Note: the PDK is modified. The flow below ran on IHP SG13G2 with a modified .lib file, in which the cells' delays, pin capacitances and power were randomly rescaled. The results are therefore not those of the original IHP SG13G2. The other PDK files (.lef, .gds, wire RC) are unchanged.

`config.mk`:
```
export PLATFORM = ihp-sg13g2
export DESIGN_NAME = alu_arbiter
export DESIGN_NICKNAME = d
export VERILOG_FILES = /design/src/rtl/alu_pkg.sv /design/src/rtl/alu.sv /design/src/rtl/alu_rr_pick.sv /design/src/rtl/alu_arbiter.sv
export SDC_FILE = /design/constraint.sdc
export NUM_CORES = 1
export LEC_CHECK = 0
export BUFFER_PORTS_ARGS = -buffer_cell sg13g2_buf_2
export CAP_MARGIN = 10
export CORE_ASPECT_RATIO = 1.5
export CORE_MARGIN = 24
export CORE_UTILIZATION = 30
export CTS_CLUSTER_SIZE = 6
export DETAILED_ROUTE_END_ITERATION = 7
export GPL_TIMING_DRIVEN = 0
export LIB_FILES = /design/modified/sg13g2_stdcell_typ_1p20V_25C.lib
export PLACE_DENSITY = 0.53
export SKIP_LAST_GASP = 1
export SYNTH_ARGS = -nofsm -noshare
export SYNTH_HDL_FRONTEND = slang
export SYNTH_SLANG_ARGS = --single-unit
```
`constraint.sdc`:
```
create_clock -name clk -period 5.1 [get_ports clk]
set_clock_uncertainty 0.2 [all_clocks]
set_input_delay 1.02 -clock clk [delete_from_list [all_inputs] [get_ports clk]]
set_output_delay 1.02 -clock clk [all_outputs]
set_load 0.01 [all_outputs]
```
`src/rtl/alu_pkg.sv`:
```
// Shared definitions for the arbitrated ALU: widths, opcode map and response payload.
package alu_pkg;

  localparam int unsigned DATA_W  = 32;
  localparam int unsigned OP_W    = 4;
  localparam int unsigned SHAMT_W = 6;

  typedef enum logic [OP_W-1:0] {
    OP_ADD = 4'b0000,
    OP_SUB = 4'b0001,
    OP_AND = 4'b0010,
    OP_OR  = 4'b0011,
    OP_XOR = 4'b0100,
    OP_SLL = 4'b0101,
    OP_SRL = 4'b0110,
    OP_SRA = 4'b0111,
    OP_BEQ = 4'b1000,
    OP_BNE = 4'b1001,
    OP_BLT = 4'b1010,
    OP_BGE = 4'b1011
  } alu_op_e;

  // Opcodes at or above this value are not defined.
  localparam logic [OP_W-1:0] OP_ILLEGAL_MIN = 4'b1100;

  typedef enum logic {
    RSP_EMPTY = 1'b0,
    RSP_FULL  = 1'b1
  } rsp_state_e;

  typedef struct packed {
    logic              id;
    logic [DATA_W-1:0] result;
    logic              branch;
    logic              err;
  } alu_rsp_t;

  function automatic logic op_is_illegal(input logic [OP_W-1:0] op);
    return op >= OP_ILLEGAL_MIN;
  endfunction

  function automatic logic op_is_cmp(input logic [OP_W-1:0] op);
    return (op >= OP_BEQ) && (op < OP_ILLEGAL_MIN);
  endfunction

endpackage

```
`src/rtl/alu.sv`:
```
// Combinational ALU: arithmetic/logic result plus branch-compare outcome.
module alu
  import alu_pkg::*;
(
  input  logic [OP_W-1:0]   op_i,
  input  logic [DATA_W-1:0] opa_i,
  input  logic [DATA_W-1:0] opb_i,
  output logic [DATA_W-1:0] result_o,
  output logic              branch_o
);

  logic [SHAMT_W-1:0] shamt;
  logic               shamt_big;
  logic [4:0]         sh;

  assign shamt     = opb_i[SHAMT_W-1:0];
  assign shamt_big = shamt[SHAMT_W-1];
  assign sh        = shamt[4:0];

  // Shift amounts of 32..63 flush the operand out entirely.
  always_comb begin
    result_o = '0;
    branch_o = 1'b0;
    case (op_i)
      OP_ADD: result_o = opa_i + opb_i;
      OP_SUB: result_o = opa_i - opb_i;
      OP_AND: result_o = opa_i & opb_i;
      OP_OR:  result_o = opa_i | opb_i;
      OP_XOR: result_o = opa_i ^ opb_i;
      OP_SLL: result_o = shamt_big ? '0 : (opa_i << sh);
      OP_SRL: result_o = shamt_big ? '0 : (opa_i >> sh);
      OP_SRA: result_o = shamt_big ? {DATA_W{opa_i[DATA_W-1]}}
                                   : DATA_W'($signed(opa_i) >>> sh);
      OP_BEQ: branch_o = (opa_i == opb_i);
      OP_BNE: branch_o = (opa_i != opb_i);
      OP_BLT: branch_o = ($signed(opa_i) <  $signed(opb_i));
      OP_BGE: branch_o = ($signed(opa_i) >= $signed(opb_i));
      default: ;
    endcase
  end

endmodule

```
`src/rtl/alu_rr_pick.sv`:
```
// Two-input round-robin grant with a pointer that favours the requester not served last.
module alu_rr_pick (
  input  logic       clk,
  input  logic       rst_n,
  input  logic [1:0] valid_i,
  input  logic       can_issue_i,
  output logic [1:0] grant_o
);

  logic ptr_q, ptr_d;

  always_comb begin
    grant_o = 2'b00;
    if (can_issue_i) begin
      case (valid_i)
        2'b01:   grant_o = 2'b01;
        2'b10:   grant_o = 2'b10;
        2'b11:   grant_o = ptr_q ? 2'b10 : 2'b01;
        default: grant_o = 2'b00;
      endcase
    end
  end

  // After any grant the other requester gets priority.
  always_comb begin
    ptr_d = ptr_q;
    if (|grant_o) ptr_d = ~grant_o[1];
  end

  always_ff @(posedge clk or negedge rst_n) begin
    if (!rst_n) ptr_q <= 1'b0;
    else        ptr_q <= ptr_d;
  end

endmodule

```
`src/rtl/alu_arbiter.sv`:
```
// Shares one ALU between the execute (0) and branch (1) requesters behind a one-entry response register.
module alu_arbiter #(
  parameter int unsigned DATA_W = 32,
  parameter int unsigned OP_W   = 4
) (
  input  logic              clk,
  input  logic              rst_n,
  input  logic              req0_valid,
  output logic              req0_ready,
  input  logic [DATA_W-1:0] req0_opa,
  input  logic [DATA_W-1:0] req0_opb,
  input  logic [OP_W-1:0]   req0_op,
  input  logic              req1_valid,
  output logic              req1_ready,
  input  logic [DATA_W-1:0] req1_opa,
  input  logic [DATA_W-1:0] req1_opb,
  input  logic [OP_W-1:0]   req1_op,
  output logic              rsp_valid,
  input  logic              rsp_ready,
  output logic              rsp_id,
  output logic [DATA_W-1:0] rsp_result,
  output logic              rsp_branch,
  output logic              rsp_err
);

  import alu_pkg::*;

  rsp_state_e        state_q;
  alu_rsp_t          rsp_q, rsp_d;
  logic              can_issue;
  logic [1:0]        grant;
  logic              any_grant;
  logic              sel;
  logic [OP_W-1:0]   op;
  logic [DATA_W-1:0] opa, opb;
  logic [DATA_W-1:0] alu_result;
  logic              alu_branch;

  assign can_issue = (state_q == RSP_EMPTY) || rsp_ready;
  assign any_grant = |grant;
  assign sel       = grant[1];

  alu_rr_pick u_pick (
    .clk         (clk),
    .rst_n       (rst_n),
    .valid_i     ({req1_valid, req0_valid}),
    .can_issue_i (can_issue),
    .grant_o     (grant)
  );

  assign req0_ready = grant[0];
  assign req1_ready = grant[1];

  // Only the granted requester's operands reach the ALU.
  assign op  = sel ? req1_op  : req0_op;
  assign opa = sel ? req1_opa : req0_opa;
  assign opb = sel ? req1_opb : req0_opb;

  alu u_alu (
    .op_i     (op),
    .opa_i    (opa),
    .opb_i    (opb),
    .result_o (alu_result),
    .branch_o (alu_branch)
  );

  // Each response carries only the field its opcode class owns; everything else is zero.
  always_comb begin
    rsp_d    = '0;
    rsp_d.id = sel;
    if (op_is_illegal(op))  rsp_d.err    = 1'b1;
    else if (op_is_cmp(op)) rsp_d.branch = alu_branch;
    else                    rsp_d.result = alu_result;
  end

  always_ff @(posedge clk or negedge rst_n) begin
    if (!rst_n) begin
      state_q <= RSP_EMPTY;
      rsp_q   <= '0;
    end else begin
      case (state_q)
        RSP_EMPTY: begin
          if (any_grant) begin
            state_q <= RSP_FULL;
            rsp_q   <= rsp_d;
          end
        end
        RSP_FULL: begin
          if (any_grant)      rsp_q   <= rsp_d;
          else if (rsp_ready) state_q <= RSP_EMPTY;
        end
        default: state_q <= RSP_EMPTY;
      endcase
    end
  end

  assign rsp_valid  = (state_q == RSP_FULL);
  assign rsp_id     = rsp_q.id;
  assign rsp_result = rsp_q.result;
  assign rsp_branch = rsp_q.branch;
  assign rsp_err    = rsp_q.err;

endmodule
```
`ihp-sg13g2_excerpts/config.mk`:
```
# Some lines of ihp-sg13g2/config.mk
# A value set with ?= is a default, which the design's own settings replace.
export DONT_USE_CELLS += \
sg13g2_lgcp_1 \
sg13g2_sighold \
sg13g2_slgcp_1 \
sg13g2_dfrbp_2
export MIN_ROUTING_LAYER    ?= Metal2
export MAX_ROUTING_LAYER    ?= Metal5
```
`ihp-sg13g2_excerpts/tech.lef`:
```
# Some lines of ihp-sg13g2/lef/sg13g2_tech.lef
LAYER Metal2
  TYPE ROUTING ;
  DIRECTION VERTICAL ;
  PITCH 0.48 ;
  WIDTH 0.20 ;
END Metal2
LAYER Metal3
  TYPE ROUTING ;
  DIRECTION HORIZONTAL ;
  PITCH 0.42 ;
  WIDTH 0.20 ;
END Metal3
LAYER Metal4
  TYPE ROUTING ;
  DIRECTION VERTICAL ;
  PITCH 0.48 ;
  WIDTH 0.20 ;
END Metal4
LAYER Metal5
  TYPE ROUTING ;
  DIRECTION HORIZONTAL ;
  PITCH 0.42 ;
  WIDTH 0.20 ;
END Metal5
# Some lines of ihp-sg13g2/lef/sg13g2_stdcell.lef
SITE CoreSite
  CLASS CORE ;
  SIZE 0.48 BY 3.78 ;
END CoreSite
```
`ihp-sg13g2_excerpts/setRC.tcl`:
```
# Some lines of ihp-sg13g2/setRC.tcl
# Resistance in kohm and capacitance in pF, per um of wire. Final timing uses extracted values instead.
set_layer_rc -layer Metal2 -resistance 2.53519E-03 -capacitance 1.69121E-04
set_layer_rc -layer Metal3 -resistance 1.54329E-03 -capacitance 1.82832E-04
set_layer_rc -layer Metal4 -resistance 6.31424E-04 -capacitance 1.66454E-04
set_layer_rc -layer Metal5 -resistance 6.84051E-04 -capacitance 8.57431E-05
set_wire_rc -signal -resistance 2.07259E-03 -capacitance 1.73072E-04
set_wire_rc -clock -resistance 2.48603E-03 -capacitance 1.44812E-04
```
`ihp-sg13g2_excerpts/modified/cells.lib`:
```
/* Modified .lib (not the original IHP SG13G2 values) */
/* Excerpt of the modified library that the flow read. Cells: for some kinds of gate, the type with
   the most total area after synthesis of the first run. Some cells of the worst setup path after
   synthesis of the first run are included. Delay tables are given for some arcs of that path, cut
   to the rows and columns near its slews and loads. Further tables are examples, with their first
   few index points only. Everything else is left out. */
/* /design/modified/sg13g2_stdcell_typ_1p20V_25C.lib (modified) */
library (sg13g2_stdcell_typ_1p20V_25C) {
  delay_model : table_lookup;
  capacitive_load_unit (1,pf);
  leakage_power_unit : "1pW";
  time_unit : "1ns";
  voltage_unit : "1V";
  nom_voltage : 1.2;
  power_lut_template (POWER_7x7ds1) {
    variable_1 : input_transition_time;
    variable_2 : total_output_net_capacitance;
  }
  lu_table_template (TIMING_DELAY_7x7ds1) {
    variable_1 : input_net_transition;
    variable_2 : total_output_net_capacitance;
  }
  power_lut_template (passive_POWER_7x1ds1) {
    variable_1 : input_transition_time;
  }
  cell (sg13g2_a21oi_1) {
    area : 9.072;
    cell_leakage_power : 83.5682;
    pin (Y) {
      direction : "output";
      function : "!((A1*A2)+B1)";
      max_capacitance : 0.3;
      timing () {
        related_pin : "A1";
        timing_sense : negative_unate;
        timing_type : combinational;
        cell_rise (TIMING_DELAY_7x7ds1) {
          index_1 ("0.0186, 0.0966, 0.174");
          index_2 ("0.001, 0.0234, 0.039");
          values ( \
            "0.0243933, 0.0929256, 0.139743", \
            "0.0377769, 0.109804, 0.156842", \
            "0.045103, 0.123995, 0.171631" \
          );
        }
      }
    }
    pin (A1) {
      direction : "input";
      capacitance : 0.00295364;
      rise_capacitance : 0.0029262;
      fall_capacitance : 0.00298108;
    }
    pin (A2) {
      direction : "input";
      capacitance : 0.0029885;
      rise_capacitance : 0.0030339;
      fall_capacitance : 0.0029431;
    }
    pin (B1) {
      direction : "input";
      capacitance : 0.00282072;
      rise_capacitance : 0.00288982;
      fall_capacitance : 0.00275163;
    }
  }
  cell (sg13g2_and2_1) {
    area : 9.072;
    cell_leakage_power : 96.327;
    pin (X) {
      direction : "output";
      function : "(A*B)";
      max_capacitance : 0.3;
      timing () {
        related_pin : "A";
        timing_sense : positive_unate;
        timing_type : combinational;
        cell_rise (TIMING_DELAY_7x7ds1) {
          index_1 ("0.0186, 0.0966");
          index_2 ("0.001, 0.0234");
          values ( \
            "0.0364636, 0.0742951", \
            "0.054168, 0.0925348" \
          );
        }
      }
    }
    pin (A) {
      direction : "input";
      capacitance : 0.00236458;
      rise_capacitance : 0.00236626;
      fall_capacitance : 0.00236289;
    }
    pin (B) {
      direction : "input";
      capacitance : 0.00235859;
      rise_capacitance : 0.00240823;
      fall_capacitance : 0.00230895;
    }
  }
  cell (sg13g2_buf_1) {
    area : 7.2576;
    cell_leakage_power : 119.142;
    pin (X) {
      direction : "output";
      function : "A";
      max_capacitance : 0.3;
    }
    pin (A) {
      direction : "input";
      capacitance : 0.00239919;
      rise_capacitance : 0.00243029;
      fall_capacitance : 0.00236809;
    }
  }
  cell (sg13g2_buf_2) {
    area : 9.072;
    pin (X) {
      direction : "output";
      function : "A";
      max_capacitance : 0.6;
      timing () {
        related_pin : "A";
        timing_sense : positive_unate;
        timing_type : combinational;
        cell_rise (TIMING_DELAY_7x7ds1) {
          index_1 ("0.0186, 0.0966");
          index_2 ("0.001, 0.0468, 0.078");
          values ( \
            "0.0375658, 0.0845553, 0.113878", \
            "0.0626506, 0.110364, 0.139655" \
          );
        }
      }
    }
    pin (A) {
      direction : "input";
      capacitance : 0.00277642;
      rise_capacitance : 0.00282278;
      fall_capacitance : 0.00273005;
    }
  }
  cell (sg13g2_buf_4) {
    area : 14.5152;
    pin (X) {
      direction : "output";
      function : "A";
      max_capacitance : 1.2;
      timing () {
        related_pin : "A";
        timing_sense : positive_unate;
        timing_type : combinational;
        cell_rise (TIMING_DELAY_7x7ds1) {
          index_1 ("0.0186, 0.0966");
          index_2 ("0.001, 0.0936");
          values ( \
            "0.047478, 0.0981362", \
            "0.0754165, 0.126867" \
          );
        }
      }
    }
    pin (A) {
      direction : "input";
      capacitance : 0.00392428;
      rise_capacitance : 0.00409075;
      fall_capacitance : 0.00375782;
    }
  }
  cell (sg13g2_buf_8) {
    area : 23.5872;
    pin (X) {
      direction : "output";
      function : "A";
      max_capacitance : 2.4;
      timing () {
        related_pin : "A";
        timing_sense : positive_unate;
        timing_type : combinational;
        cell_rise (TIMING_DELAY_7x7ds1) {
          index_1 ("0.0186, 0.0966");
          index_2 ("0.001, 0.1872, 0.312");
          values ( \
            "0.0374332, 0.0862364, 0.115627", \
            "0.0627646, 0.112356, 0.141647" \
          );
        }
      }
    }
    pin (A) {
      direction : "input";
      capacitance : 0.00907973;
      rise_capacitance : 0.00923138;
      fall_capacitance : 0.00892808;
    }
  }
  cell (sg13g2_dfrbpq_1) {
    area : 48.9888;
    cell_leakage_power : 464.57;
    pin (Q) {
      direction : "output";
      function : "IQ";
      max_capacitance : 0.3;
      timing () {
        related_pin : "CLK";
        timing_sense : non_unate;
        timing_type : rising_edge;
        cell_rise (TIMING_DELAY_7x7ds1) {
          index_1 ("0.0186, 0.0966, 0.174");
          index_2 ("0.001, 0.0234");
          values ( \
            "0.0797191, 0.112994", \
            "0.0988803, 0.132448", \
            "0.111972, 0.145478" \
          );
        }
      }
    }
    pin (CLK) {
      direction : "input";
      capacitance : 0.00238192;
      rise_capacitance : 0.00255364;
      fall_capacitance : 0.00218159;
      internal_power () {
        rise_power (passive_POWER_7x1ds1) {
          index_1 ("0.0186, 0.0966, 0.174");
          values ( \
            "0.0180063, 0.0173766, 0.0174196" \
          );
        }
      }
    }
    pin (D) {
      direction : "input";
      capacitance : 0.00122087;
      rise_capacitance : 0.0012122;
      fall_capacitance : 0.00122956;
    }
    pin (RESET_B) {
      direction : "input";
      capacitance : 0.00437453;
      rise_capacitance : 0.00438307;
      fall_capacitance : 0.00436741;
    }
    ff (IQ,IQN) {
      clear : "RESET_B'";
      clocked_on : "CLK";
      next_state : "D";
    }
  }
  cell (sg13g2_inv_1) {
    area : 5.4432;
    cell_leakage_power : 73.0837;
    pin (Y) {
      direction : "output";
      function : "!(A)";
      max_capacitance : 0.3;
    }
    pin (A) {
      direction : "input";
      capacitance : 0.00243733;
      rise_capacitance : 0.00248132;
      fall_capacitance : 0.00239335;
    }
  }
  cell (sg13g2_inv_8) {
    area : 18.144;
    pin (Y) {
      direction : "output";
      function : "!(A)";
      max_capacitance : 2.4;
      timing () {
        related_pin : "A";
        timing_sense : negative_unate;
        timing_type : combinational;
        cell_rise (TIMING_DELAY_7x7ds1) {
          index_1 ("0.0186, 0.0966, 0.174");
          index_2 ("0.001, 0.1872, 0.312");
          values ( \
            "0.0086558, 0.0448528, 0.0678824", \
            "0.0159263, 0.067318, 0.0912792", \
            "0.0193997, 0.0851514, 0.111896" \
          );
        }
      }
    }
    pin (A) {
      direction : "input";
      capacitance : 0.0190831;
      rise_capacitance : 0.0194243;
      fall_capacitance : 0.0187419;
    }
  }
  cell (sg13g2_mux2_1) {
    area : 18.144;
    cell_leakage_power : 231.559;
    pin (X) {
      direction : "output";
      function : "(!S*A0)+(S*A1)";
      max_capacitance : 0.3;
      timing () {
        related_pin : "A0";
        timing_sense : positive_unate;
        timing_type : combinational;
        cell_rise (TIMING_DELAY_7x7ds1) {
          index_1 ("0.0186, 0.0966");
          index_2 ("0.001, 0.0234, 0.039");
          values ( \
            "0.0466575, 0.0883638, 0.114579", \
            "0.0676308, 0.109534, 0.135806" \
          );
        }
      }
      internal_power () {
        related_pin : "S";
        rise_power (POWER_7x7ds1) {
          index_1 ("0.0186, 0.0966, 0.174");
          index_2 ("0.001, 0.0234, 0.039");
          values ( \
            "0.0109829, 0.0114434, 0.0114767", \
            "0.0108724, 0.0113095, 0.0113802", \
            "0.0108346, 0.0111861, 0.0112607" \
          );
        }
      }
    }
    pin (A0) {
      direction : "input";
      capacitance : 0.00233566;
      rise_capacitance : 0.00237133;
      fall_capacitance : 0.00229999;
    }
    pin (A1) {
      direction : "input";
      capacitance : 0.00242307;
      rise_capacitance : 0.0024586;
      fall_capacitance : 0.00238755;
    }
    pin (S) {
      direction : "input";
      capacitance : 0.00424226;
      rise_capacitance : 0.00428114;
      fall_capacitance : 0.00420339;
    }
  }
  cell (sg13g2_nand2_1) {
    area : 7.2576;
    cell_leakage_power : 104.807;
    pin (Y) {
      direction : "output";
      function : "!(A*B)";
      max_capacitance : 0.3;
    }
    pin (A) {
      direction : "input";
      capacitance : 0.0032611;
      rise_capacitance : 0.00330823;
      fall_capacitance : 0.00321397;
    }
    pin (B) {
      direction : "input";
      capacitance : 0.00336528;
      rise_capacitance : 0.00349851;
      fall_capacitance : 0.00323203;
    }
  }
  cell (sg13g2_nand2b_2) {
    area : 14.5152;
    pin (Y) {
      direction : "output";
      function : "!(!A_N*B)";
      max_capacitance : 0.6;
      timing () {
        related_pin : "A_N";
        timing_sense : positive_unate;
        timing_type : combinational;
        cell_rise (TIMING_DELAY_7x7ds1) {
          index_1 ("0.0186, 0.0966");
          index_2 ("0.001, 0.0468");
          values ( \
            "0.0488883, 0.0980856", \
            "0.0772661, 0.126916" \
          );
        }
      }
    }
    pin (A_N) {
      direction : "input";
      capacitance : 0.00248564;
      rise_capacitance : 0.00252226;
      fall_capacitance : 0.00244903;
    }
    pin (B) {
      direction : "input";
      capacitance : 0.0063457;
      rise_capacitance : 0.00645047;
      fall_capacitance : 0.00624092;
    }
  }
  cell (sg13g2_nand3_1) {
    area : 9.072;
    pin (Y) {
      direction : "output";
      function : "!(A*B*C)";
      max_capacitance : 0.3;
      timing () {
        related_pin : "B";
        timing_sense : negative_unate;
        timing_type : combinational;
        cell_fall (TIMING_DELAY_7x7ds1) {
          index_1 ("0.0186, 0.0966");
          index_2 ("0.001, 0.0234");
          values ( \
            "0.0383867, 0.135823", \
            "0.0570966, 0.160607" \
          );
        }
      }
    }
    pin (A) {
      direction : "input";
      capacitance : 0.00325414;
      rise_capacitance : 0.00329479;
      fall_capacitance : 0.00321349;
    }
    pin (B) {
      direction : "input";
      capacitance : 0.00340072;
      rise_capacitance : 0.00351985;
      fall_capacitance : 0.0032816;
    }
    pin (C) {
      direction : "input";
      capacitance : 0.00336646;
      rise_capacitance : 0.00350328;
      fall_capacitance : 0.00322964;
    }
  }
  cell (sg13g2_nor2_1) {
    area : 7.2576;
    cell_leakage_power : 77.9481;
    pin (Y) {
      direction : "output";
      function : "!(A+B)";
      max_capacitance : 0.3;
      timing () {
        related_pin : "A";
        timing_sense : negative_unate;
        timing_type : combinational;
        cell_rise (TIMING_DELAY_7x7ds1) {
          index_1 ("0.0186, 0.0966");
          index_2 ("0.001, 0.0234, 0.039");
          values ( \
            "0.0343973, 0.141792, 0.215411", \
            "0.0538007, 0.167313, 0.241179" \
          );
        }
      }
    }
    pin (A) {
      direction : "input";
      capacitance : 0.00270621;
      rise_capacitance : 0.00268084;
      fall_capacitance : 0.00273157;
    }
    pin (B) {
      direction : "input";
      capacitance : 0.00259796;
      rise_capacitance : 0.00266357;
      fall_capacitance : 0.00253235;
    }
  }
  cell (sg13g2_o21ai_1) {
    area : 9.072;
    cell_leakage_power : 112.71;
    pin (Y) {
      direction : "output";
      function : "!((A1+A2)*B1)";
      max_capacitance : 0.3;
      timing () {
        related_pin : "A1";
        timing_sense : negative_unate;
        timing_type : combinational;
        cell_rise (TIMING_DELAY_7x7ds1) {
          index_1 ("0.0186, 0.0966");
          index_2 ("0.001, 0.0234, 0.039");
          values ( \
            "0.0501311, 0.16772, 0.248238", \
            "0.0715112, 0.192024, 0.272754" \
          );
        }
      }
      internal_power () {
        related_pin : "B1";
        rise_power (POWER_7x7ds1) {
          index_1 ("0.0186, 0.0966, 0.174");
          index_2 ("0.001, 0.0234");
          values ( \
            "0.00277909, 0.00362184", \
            "0.00252741, 0.00323452", \
            "0.00277073, 0.00299714" \
          );
        }
      }
    }
    pin (A1) {
      direction : "input";
      capacitance : 0.00310183;
      rise_capacitance : 0.00318705;
      fall_capacitance : 0.00301661;
    }
    pin (A2) {
      direction : "input";
      capacitance : 0.00307335;
      rise_capacitance : 0.00324534;
      fall_capacitance : 0.00290137;
    }
    pin (B1) {
      direction : "input";
      capacitance : 0.00295286;
      rise_capacitance : 0.00303565;
      fall_capacitance : 0.00287007;
    }
  }
  cell (sg13g2_or2_1) {
    area : 9.072;
    cell_leakage_power : 99.9586;
    pin (X) {
      direction : "output";
      function : "(A+B)";
      max_capacitance : 0.3;
      timing () {
        related_pin : "A";
        timing_sense : positive_unate;
        timing_type : combinational;
        cell_rise (TIMING_DELAY_7x7ds1) {
          index_1 ("0.0186, 0.0966");
          index_2 ("0.001, 0.0234");
          values ( \
            "0.0400204, 0.0868621", \
            "0.0664066, 0.11362" \
          );
        }
      }
    }
    pin (A) {
      direction : "input";
      capacitance : 0.00281437;
      rise_capacitance : 0.0028036;
      fall_capacitance : 0.00282514;
    }
    pin (B) {
      direction : "input";
      capacitance : 0.00261872;
      rise_capacitance : 0.00267781;
      fall_capacitance : 0.00255961;
    }
  }
  cell (sg13g2_xnor2_1) {
    area : 14.5152;
    cell_leakage_power : 142.18;
    pin (Y) {
      direction : "output";
      function : "!(A^B)";
      max_capacitance : 0.3;
      timing () {
        related_pin : "A";
        timing_sense : non_unate;
        timing_type : combinational;
        cell_rise (TIMING_DELAY_7x7ds1) {
          index_1 ("0.0186, 0.0966");
          index_2 ("0.001, 0.0234, 0.039");
          values ( \
            "0.0467806, 0.160317, 0.237658", \
            "0.0704665, 0.187981, 0.265636" \
          );
        }
      }
    }
    pin (A) {
      direction : "input";
      capacitance : 0.00635262;
      rise_capacitance : 0.00639013;
      fall_capacitance : 0.00631512;
    }
    pin (B) {
      direction : "input";
      capacitance : 0.00574979;
      rise_capacitance : 0.00577386;
      fall_capacitance : 0.00572572;
    }
  }
}
```
# results with the modified .lib
**Word-level counts from Yosys, hierarchy flattened**

Cells that the tools add are included.

- $add $sub $neg: 2
- Order comparisons: 5
- Equal/unequal tests: 16
- Shifts and indexed selects: 3
- Multiplexer cells: 20
- Bitwise operators: 5
- Reductions and logical operators: 4

Operators with widths:

| kind | number |
|---|---|
| one-hot mux 32 bit (8 select lines) | 1 |
| 2-to-1 mux 32 bit | 6 |
| 2-to-1 mux 35 bit | 1 |
| 2-to-1 mux 33 bit | 1 |
| adder 32 bit | 1 |
| bitwise AND 32 bit | 1 |
| == test 32 bit | 1 |
| >= comparator 32 bit | 1 |
| less-than comparator 32 bit | 1 |
| inequality test 32 bit | 1 |
| bitwise OR 32 bit | 1 |
| left shift 32 x 5 -> 32 bit | 1 |
| right shift 32 x 5 -> 32 bit | 1 |
| >>> shifter 32 x 5 -> 32 bit | 1 |
| subtractor 32 bit | 1 |
| XOR 32 bit | 1 |
| == test 4 x 3 -> 1 bit, second input constant | 4 |
| == test 4 bit, second input constant | 4 |
| == test 4 x 2 -> 1 bit, second input constant | 2 |
| >= comparator 4 bit, second input constant | 2 |
| one-hot mux 2 bit (3 select lines) | 1 |
| 2-to-1 mux 1 bit | 5 |
| == test 2 bit, second input constant | 2 |
| == test 4 x 1 -> 1 bit, second input constant | 1 |
| other kinds (11) | 13 |

- Bits in registers: 37
- Input port bits: 141
- Output and inout port bits: 38
- Word-level logic and storage cells: 61

**Logic depth before layout (Yosys ltp)**

Gate-level depths: netlist of the first run.

- Word-level depth: 10
- Depth in mapped cells: 21
- Gate-level depth less buffers: 13

**By module**

Synthesis of the first run repeated with hierarchy kept, for this count alone.

- Cells, all modules: 1,751
- Area, all modules: 19,531.0 µm²

Modules (own cells, without submodules):

| module | instances | cells each | area an instance (µm²) | seq. area each (µm²) |
|---|---|---|---|---|
| alu | 1 | 1,510 | 15,169.2 | 0.0 |
| alu_arbiter | 1 | 233 | 4,249.3 | 1,763.6 |
| alu_rr_pick | 1 | 8 | 112.5 | 49.0 |

**Worst setup path after synthesis of the first run**

No wires, ideal clock.

- Path type: in2out
- From: in rsp_ready
- To: out req1_ready
- Arrival time: 1.875 ns
- Required time: 3.880 ns
- Slack: 2.005 ns
- Stages: 14
- Path buffers: 11
- Cells stage by stage: nand2b_2 -> buf_8 -> nand3_1 -> buf_8 -> inv_8 -> buf_16 -> buf_8 -> buf_4 -> buf_8 -> buf_4 -> buf_2 -> buf_2 -> buf_2 -> buf_2

- Cells in the longest elaborated chain, start to end: 2

RTL lines:

| element | RTL line | RTL |
|---|---|---|
| from (decl) | alu_arbiter.sv:19 | `input logic rsp_ready,` |
| logical OR 1 bit | alu_arbiter.sv:39 | `assign can_issue = (state_q == RSP_EMPTY) \|\| rsp_ready;` |
| 2-to-1 mux 2 bit | alu_rr_pick.sv:14 | `if (can_issue_i) begin` |
| to (decl) | alu_arbiter.sv:14 | `output logic req1_ready,` |

Every way passes these cells.

**Final worst setup path of the first run**

Ends and elaborated chain as after synthesis.

**The excerpt's cells in the synthesized netlist of the first run**

Instances and area:

| library cell | number | area (µm²) |
|---|---|---|
| mux2_1 | 251 | 4,554.1 |
| dfrbpq_1 | 37 | 1,812.6 |
| o21ai_1 | 172 | 1,560.4 |
| a21oi_1 | 162 | 1,469.7 |
| nand2_1 | 191 | 1,386.2 |
| nor2_1 | 179 | 1,299.1 |
| buf_1 | 164 | 1,190.2 |
| buf_2 | 94 | 852.8 |
| xnor2_1 | 48 | 696.7 |
| nand3_1 | 69 | 626.0 |
| inv_1 | 103 | 560.6 |
| and2_1 | 54 | 489.9 |
| buf_8 | 13 | 306.6 |
| or2_1 | 31 | 281.2 |
| buf_4 | 19 | 275.8 |
| nand2b_2 | 2 | 29.0 |
| inv_8 | 1 | 18.1 |
| other types (23) | 445 | 6,033.1 |
| total | 2,035 | 23,442.3 |

**Worst setup path after synthesis of the first run, arc by arc**

No wires, ideal clock.

- Path type: in2out
- Input arrival: 1.0200 ns

Arc by arc:

| library cell | pins | transitions | input slew (ns) | fanout | load capacitance (pF) | cell delay (ns) |
|---|---|---|---|---|---|---|
| nand2b_2 | A_N to Y | rise to rise | 0.0000 | 1 | 0.0092 | 0.0509 |
| buf_8 | A to X | rise to rise | 0.0260 | 6 | 0.0209 | 0.0451 |
| nand3_1 | B to Y | rise to fall | 0.0163 | 1 | 0.0089 | 0.0722 |
| buf_8 | A to X | fall to fall | 0.0706 | 5 | 0.0491 | 0.0703 |
| inv_8 | A to Y | fall to rise | 0.0236 | 5 | 0.0390 | 0.0167 |
| buf_16 | A to X | rise to rise | 0.0149 | 10 | 0.0508 | 0.0429 |
| buf_8 | A to X | rise to rise | 0.0177 | 10 | 0.0459 | 0.0489 |
| buf_4 | A to X | rise to rise | 0.0241 | 10 | 0.0468 | 0.0745 |
| buf_8 | A to X | rise to rise | 0.0420 | 10 | 0.0372 | 0.0546 |
| buf_4 | A to X | rise to rise | 0.0220 | 10 | 0.0304 | 0.0648 |
| buf_2 | A to X | rise to rise | 0.0316 | 10 | 0.0309 | 0.0725 |
| buf_2 | A to X | rise to rise | 0.0492 | 10 | 0.0271 | 0.0743 |
| buf_2 | A to X | rise to rise | 0.0445 | 10 | 0.0361 | 0.0821 |
| buf_2 | A to X | rise to rise | 0.0560 | 10 | 0.0356 | 0.0854 |

- Arrival time: 1.8753 ns
- Required time: 3.8800 ns
- Slack: 2.0047 ns

# results with the modified .lib
==> impl_metrics.toml, run 1 <==
[route]
postRouteAntennaNets = 0
num_vias = 17400
metal2Wirelength_mm = 43.9
avgRoutedWirePerCell_um = 45.4
wl_metal3_mm = 43.9
wl_metal4_mm = 16.6
first_pass_iters = 5
drcViolationCount = 0
drt_iter0_markers = 1906
vias_per_cell = 7.51
drt-total-wl_mm = 105

[power_and_ir_drop]
clock_power_share_pct = 11.4
p_int_mw = 2.41
power.share.combinational_pct = 64.8
pwr_density_cell_nw_per_um2 = 147
leakagePower_nw = 2550
ir_drop_uv = 3480
switching_share_pct = 37.7
p_seq_share_pct = 23.8
p_switching_mw = 1.46

[finish]
final_cells = 2316
nNetsFinal = 2456
final_area_um2 = 26300
final_cell_mix = "buf_1 (291), mux2_1 (251), buf_2 (208)"
n_antenna_cell = 0
area_delta_synth_final_pct = 12.1
final_layout_size_suffix_gt1_share_pct = 11.8
final_common_cell = "buf_1"

[clocking]
htree_levels = 3
clk_latency_ns = 0.11
tritoncts = "built"
cts_buffer_depth = 2
cts_root_buf = "buf_16"
cts_buffers = 9
cts_setup_buffers = 0
clkSinkCount = 37
clkSlewWorstSetupHoldPaths_ns = 0.01

[setup_path]
crit_required_ns = 3.88
cp-end-kind = "output port"
crit_slowest_cell = "buf_1"
path_class = "in -> out"
cp.buffers_inverters = 22
worstPathMaxFanout = 8
critPathMaxStageDelay_ns = 0.22
crit_family = "buffers and inverters"
cp.arrival_ns = 3.76
cp-start-kind = "input pin"
crit_chain = "buf_2, nand2b_2, buf_8, nand3_1, buf_8, inv_8, buf_16, buf_1, buf_8, buf_1, buf_4, buf_1, buf_8, buf_2, buf_4, buf_1, buf_2, buf_1, buf_2, buf_1, buf_2, buf_1, buf_2, buf_2"

[timing]
rsz0062_at_grt = "false"
worstMarginPinSlew_ns = 0.352
setup_viol = 0
relSlewSlack_pct = 86.0
fmax_ghz = 0.201
finalCriticalPeriod_ns = 4.98
drv_fanout = 0
fin_crit_sh_pct = 97.7
tns_ns = 0
hold_viol = 0
slew_violations = 0

[logic_synthesis]
ys_seq_area_share_pct = 7.73
synthCells = 2035
synth_area_leaders = "mux2_1 (19%), dfrbpq_1 (7.7%), o21ai_1 (6.7%)"
synthFlopType = "dfrbpq_1"
syn_nets = 2176
netlist_area_um2 = 23400
synthDistinctLibCells = 40
synth.avg_cell_area_um2 = 11.5
ys_ff_latch = 37
yosysTopAreaCell = "mux2_1"
yosys_warnings = 1
synth_top_area_share_pct = 19.4

[placement]
hpwl_mm = 90.4
gp_congestion = 0.667
placed_area_um2 = 25400
dp.cells = 2276
port_buffers = 113

[outcome]
status = "complete, no violations"

[global_route]
grt_pass1_wl_mm = 143
grt_pass1_vias = 16300
grt_usage_pct = 12.3
grt_start_max_net_pins = 9
antenna_found_initial = 0
grt-ovfl-total = 0

[min_path]
holdCritPathClass = "reg -> reg"

[die]
die_h_um = 390
coreArea_um2 = 76700
io_pins = 179
die_w_um = 276
initial_core_util_pct = 30.6
dieArea_um2 = 108000
rows = 89
tap_cells = 0

[job]
cap_violations = 0
==> cells by family (layout without fill, tap and decap cells) <==
| logic type | Yosys count | count (layout) | share of synthesized area, % |
|---|---|---|---|
| simple gates | 759 | 759 | 28.2 |
| compound gates | 493 | 493 | 21.8 |
| buf+inv | 396 | 677 | 14.1 |
| mux | 279 | 279 | 23.8 |
| xor+xnor | 71 | 71 | 4.40 |
| flops | 37 | 37 | 7.73 |
==> flip-flops by register name (all words and copies together), names as in the netlist <==
signal,flops
rsp_branch,1
rsp_err,1
rsp_id,1
rsp_result,32
rsp_valid,1
u_pick.ptr_q,1
==> synthesized netlist by cell type (54+ instances only) <==
master / n
mux2_1: 251
nand2_1: 191
nor2_1: 179
o21ai_1: 172
buf_1: 164
a21oi_1: 162
inv_1: 103
buf_2: 94
a221oi_1: 75
nand3_1: 69
nand2b_1: 60
nor3_1: 55
and2_1: 54
==> routing by layer <==
layer / up-vias / share of wire (%) / track usage, %
Metal5: - / 0.67 / 0.0891
Metal4: 74 / 16 / 3.96
Metal1: 7664 / - / -
Metal2: 8280 / 42 / 28.2
Metal3: 1367 / 42 / 18.4
==> area by class of cell <==
class | instances | area (um2)
fill | 5312 | 50400
multi-input combinational | 1602 | 18300
buffer | 292 | 2720
timing repair buffer | 269 | 2410
sequential | 37 | 1810
inverter | 104 | 579
clock buffer | 9 | 408
clock inverter | 3 | 16.3
==> final timing paths <==
kind,from,to,slack (ns),cells after the start
worst min register to register,rsp_result[29],rsp_result[29],0.008,2
worst min-delay path,rsp_result[29],rsp_result[29],0.008,2
worst max register to register,u_pick.ptr_q,rsp_result[13],1.56,27
max in group asynchronous,rst_n,rsp_result[14],3.12,6
min in group asynchronous,rst_n,rsp_result[7],0.94,2
worst max-delay path,rsp_ready,req1_ready,0.12,24
==> power by group through the flow <==
stage	clock [mW]	sequential [mW]	combinational, mW
after floorplan	0	0.939	1.52
after global placement	0	0.930	2.24
after detailed placement	0	0.932	2.33
after CTS	0.443	0.926	2.46
after global routing	0.453	0.933	2.64
final	0.441	0.924	2.51
==> tightest hold or removal path: stages, from the launching register on <==
cell,delay (ns)
dfrbpq_1,0.10
o21ai_1,0.05
o21ai_1,0.02
==> what timing repair did <==
item,4_1_cts,5_1_grt
gates resized for setup,0,1
hold endpoints to repair,28,0
hold buffers,28,0
setup endpoints to repair,0,1
==> metrics by stage <==
step                      util, %  hold WS (ns)  power, mW  setup WS [ns]
after global placement       31.9       -0.0650       3.17           1.44
after global routing         34.3        0.0278       4.03         0.0364
after floorplan                 -       -0.0600       2.46           2.00
after detailed placement     33.1       -0.0622       3.27         0.0280
after CTS                    34.3       0.00485       3.83         0.0263
final                        34.3       0.00810       3.88          0.120
Note: power is estimated with default switching activity, not from simulation.
==> inputs of run 2 (changes only) <==
==> constraint.sdc (replaced) <==
create_clock -name clk -period 5.1 [get_ports clk]
set_clock_uncertainty 0.2 [all_clocks]
set_input_delay 0.255 -clock clk [delete_from_list [all_inputs] [get_ports clk]]
set_output_delay 0.255 -clock clk [all_outputs]
set_load 0.01 [all_outputs]
# results with the modified .lib
==> run 2 against run 1 <==
Effect of this change: via count is essentially flat; die area is the same; hold slack is essentially flat; register-to-register slack lost 0.12 ns; largest power group unchanged; highest routed layer unchanged.
==> impl_metrics.toml, run 2 (same netlist as run 1, synthesis figures left out) <==
[global_route]
grt-ovfl-total = 0
antenna_found_initial = 0
grt_usage_pct = 12.3
grt_pass1_vias = 16300
grt_start_max_net_pins = 9
grt_pass1_wl_mm = 143

[finish]
largest_register_ffs = 32
final_cells = 2316
final_area_um2 = 26300
final_cell_mix = "buf_1 (292), mux2_1 (251), buf_2 (207)"
n_antenna_cell = 0
area_delta_synth_final_pct = 12.1
fin_util_pct = 34.3
final_layout_size_suffix_gt1_share_pct = 11.8
final_common_cell = "buf_1"
nNetsFinal = 2456

[setup_path]
crit_slowest_cell = "buf_1"
crit_required_ns = 4.95
cp-end-kind = "flip-flop"
critPathMaxStageDelay_ns = 0.24
cp-start-kind = "input pin"
cp.arrival_ns = 3.61
r2r_cells = 27
worstPathMaxFanout = 8
path_class = "in -> reg"
cpMostUsedCell = "buf_1"

[die]
io_pins = 179
die_h_um = 390
rows = 89
tap_cells = 0
initial_core_util_pct = 30.6
die_w_um = 276
coreArea_um2 = 76700
dieArea_um2 = 108000

[route]
metal2Wirelength_mm = 43.9
drt_iter0_markers = 1893
drcViolationCount = 0
postRouteAntennaNets = 0
avgRoutedWirePerCell_um = 45.4
wl_metal4_mm = 16.6
first_pass_iters = 5
num_vias = 17400
wl_metal3_mm = 44.0
drt-total-wl_mm = 105
vias_per_cell = 7.50

[job]
cap_violations = 0

[clocking]
clkSlewWorstSetupHoldPaths_ns = 0.01
cts_buffers = 9
clk_latency_ns = 0.11
tritoncts = "built"
cts_buffer_depth = 2
cts_root_buf = "buf_16"
clkSinkCount = 37
cts_setup_buffers = 0
htree_levels = 3

[timing]
worstMarginPinSlew_ns = 0.351
slew_violations = 0
fmax_ghz = 0.265
rsz0062_at_grt = "false"
finalCriticalPeriod_ns = 3.77
setup_viol = 0
fin_crit_sh_pct = 73.9
hold_viol = 0
relSlewSlack_pct = 86.0
tns_ns = 0
drv_fanout = 0

[placement]
placed_area_um2 = 25400
gp_congestion = 0.667
hpwl_mm = 90.4
port_buffers = 113
dp.cells = 2276

[min_path]
holdCritPathClass = "reg -> reg"
min_path_cells = 2

[power_and_ir_drop]
pwr_density_cell_nw_per_um2 = 148
ir_drop_uv = 3480
power.total_mw = 3.88
leakagePower_nw = 2540

[outcome]
status = "complete, no violations"
## run 2: cell count changes in the layout (fill, tap and decap cells not counted)
| cell | change |
|---|---|
| buf_2 | -1 |
| buf_1 | +1 |
## run 2: per-stage QoR
stage | hold WS (ns) | worst slack (ns)
2_1_floorplan | -0.0600 | 3.31
3_3_place_gp | -0.0650 | 2.84
3_5_place_dp | -0.0622 | 1.28
4_1_cts | 0.00485 | 1.41
5_1_grt | 0.0278 | 1.25
6_report | 0.00810 | 1.33
## run 2: routing by layer
metal	up-vias	GRT usage, %	share of wire, %
Metal5	-	0.0891	0.59
Metal4	68	3.96	16
Metal3	1356	18.4	42
Metal2	8286	28.2	42
Metal1	7664	-	-
## run 2: critical path: cells and delay by family
| family | cells | cell delay, ns |
|---|---|---|
| AOI/OAI and AO/OA | 5 | 0.40 |
| buffers and inverters | 22 | 2.83 |
| and+or+nand+nor | 2 | 0.14 |
## run 2: final cells by class
class                      count  area [um2]
multi-input combinational   1602       18300
buffer                       292        2720
fill                        5313       50400
clock buffer                   9         408
timing repair buffer         269        2410
sequential                    37        1810
inverter                     104         579
clock inverter                 3        16.3
## run 2: report_power, final
| group | internal, mW | switching, mW | total, mW |
|---|---|---|---|
| sequential | 0.883 | 0.0405 | 0.924 |
| clock | 0.312 | 0.127 | 0.441 |
| combinational | 1.22 | 1.30 | 2.51 |
| total | 2.41 | 1.46 | 3.88 |
## run 2: worst paths after layout
kind | endpoint | from | slack (ns)
max | rsp_result[13] | rsp_ready | 1.33
min reg2reg | rsp_result[29] | rsp_result[29] | 0.008
max reg2reg | rsp_result[13] | u_pick.ptr_q | 1.44
min in group asynchronous | rsp_result[7] | rst_n | 0.18
min | rsp_result[29] | rsp_result[29] | 0.008
max in group asynchronous | rsp_result[14] | rst_n | 3.89
## run 2: what timing repair did
item / in CTS / in global routing
endpoints found under the hold margin: 28 / 0
hold buffers: 28 / 0
gates resized for setup: 0 / 0
==> inputs of run 3 (changes only) <==
--- a/config.mk
+++ b/config.mk
@@ -14,7 +14,7 @@
 export DETAILED_ROUTE_END_ITERATION = 7
 export GPL_TIMING_DRIVEN = 0
 export LIB_FILES = /design/modified/sg13g2_stdcell_typ_1p20V_25C.lib
-export PLACE_DENSITY = 0.53
+export PLACE_DENSITY = 0.55
 export SKIP_LAST_GASP = 1
 export SYNTH_ARGS = -nofsm -noshare
 export SYNTH_HDL_FRONTEND = slang
==> constraint.sdc (replaced) <==
create_clock -name clk -period 3 [get_ports clk]
set_clock_uncertainty 0.2 [all_clocks]
set_input_delay 0.15 -clock clk [delete_from_list [all_inputs] [get_ports clk]]
set_output_delay 0.15 -clock clk [all_outputs]
set_load 0.01 [all_outputs]
# results with the modified .lib
==> run 3 against run 2 <==
Effect of this change: combinational power rose by 70%; via count rose by 1.3%; routed wire length fell by 1.1%; final area rose by 0.27%; cell count barely moved; critical path depth fell by 2; non-clock buffer count rose by 2; die area did not move; flip-flop and latch count did not move; utilization rose by 0.092 points; sequential power rose by 70%; first-iteration DRC count rose by 15%; critical endpoint unchanged.
==> impl_metrics.toml, run 3 (same netlist as run 1, synthesis figures left out) <==
[outcome]
status = "complete, no violations"

[timing]
fin_crit_sh_pct = 96.7
fin_hold_ws_ns = 0.00320
worstMarginPinSlew_ns = 0.330
drv_fanout = 0
setup_viol = 0
fmax_ghz = 0.345
rsz0062_at_grt = "false"
relSlewSlack_pct = 86.8
fin_ws_ns = 0.0995
finalCriticalPeriod_ns = 2.90
hold_viol = 0
slew_violations = 0

[setup_path]
crit_family = "buffers and inverters"
crit_required_ns = 2.85
crit_start = "u_pick.ptr_q"
cp.arrival_ns = 2.75
worstPathMaxFanout = 8
path_class = "reg -> reg"
cpMostUsedCell = "buf_2"
critPathMaxStageDelay_ns = 0.18
cp-end-kind = "flip-flop"
cp-start-kind = "flip-flop"
crit_slowest_cell = "buf_1"
cp.buffers_inverters = 20
r2r-start = "u_pick.ptr_q"

[route]
first_pass_iters = 5
drcViolationCount = 0
num_vias = 17600
postRouteAntennaNets = 0
drt_iter0_markers = 2184
vias_per_cell = 7.59
avgRoutedWirePerCell_um = 44.9
drt-total-wl_mm = 104

[clocking]
clkSinkCount = 37
cts_buffers = 9
htree_levels = 3
cts_buffer_depth = 2
clk_latency_ns = 0.11
cts_root_buf = "buf_16"
clkSlewWorstSetupHoldPaths_ns = 0.02
tritoncts = "built"

[finish]
final_common_cell = "buf_1"
final_cells = 2318
final_cell_mix = "buf_1 (275), mux2_1 (251), buf_2 (223)"
fin_util_pct = 34.4
n_fill_cell = 5356
final_layout_size_suffix_gt1_share_pct = 12.5
area_delta_synth_final_pct = 12.4
largest_register_ffs = 32
nNetsFinal = 2458
n_antenna_cell = 0

[die]
tap_cells = 0
io_pins = 179
die_w_um = 276
initial_core_util_pct = 30.6
rows = 89
die_h_um = 390
coreArea_um2 = 76700
dieArea_um2 = 108000

[placement]
dp.cells = 2275
hpwl_mm = 89.3
gp_congestion = 0.665
place_ws_ns = -0.650
port_buffers = 113

[min_path]
hold_start = "rsp_result[30]"
holdCritPathClass = "reg -> reg"

[power_and_ir_drop]
ir_drop_uv = 8570
pwr_density_cell_nw_per_um2 = 250
leakagePower_nw = 2540
power.total_mw = 6.58

[global_route]
grt_pass1_vias = 16400
grt_usage_pct = 12.2
grt_start_max_net_pins = 9
antenna_found_initial = 0
grt_pass1_wl_mm = 142
grt-ovfl-total = 0

[job]
cap_violations = 0
## run 3: final timing paths
check	end	slack, ns	cells after the start
min reg2reg	rsp_result[30]	0.003	2
max in group asynchronous	rsp_result[19]	2.11	4
max reg2reg	rsp_result[13]	0.1	27
min in group asynchronous	rsp_result[7]	0.07	2
min	rsp_result[30]	0.003	2
max	rsp_result[13]	0.1	27
## run 3: worst min-delay path: stages, from the launching register on
cell	delay [ns]
dfrbpq_1	0.09
nor2_1	0.06
nor4_2	0.04
## run 3: through the flow
step,area [um2],TNS (ns)
5_1_grt,26400,0
4_1_cts,26300,0
3_3_place_gp,24500,0
3_5_place_dp,25400,-7.78
6_report,26400,0
2_1_floorplan,23400,0
## run 3: repair_timing
| item | in CTS | in global routing |
|---|---|---|
| hold buffers | 31 | 0 |
| gates resized for setup | 10 | 6 |
| setup endpoints to repair | 23 | 15 |
| setup buffers | 0 | 0 |
| cloned | 0 | 0 |
| endpoints found under the hold margin | 30 | 0 |
## run 3: layout make-up
class / instances / area [um2] / area share, %
repair buffers: 271 / 2480 / 9.42
clock inverters: 3 / 16.3 / 0.0620
multi-input cells: 1602 / 18300 / 69.6
clock buffers: 9 / 408 / 1.55
inverters: 104 / 579 / 2.20
flip-flops and latches: 37 / 1810 / 6.88
plain buffers: 292 / 2720 / 10.3
## run 3: layer usage
metal	vias to the layer above	track usage [%]	wire, um	part of all wire (%)
Metal2	8456	28.4	43500	42
Metal3	1397	18.2	43500	42
Metal1	7676	-	-	-
Metal4	65	3.46	16400	16
Metal5	-	0.0795	553	0.53
## run 3: power breakdown
| part | switching [mW] | internal [mW] |
|---|---|---|
| combinational | 2.18 | 2.08 |
| clock | 0.220 | 0.530 |
| sequential | 0.0679 | 1.50 |
| total | 2.47 | 4.11 |
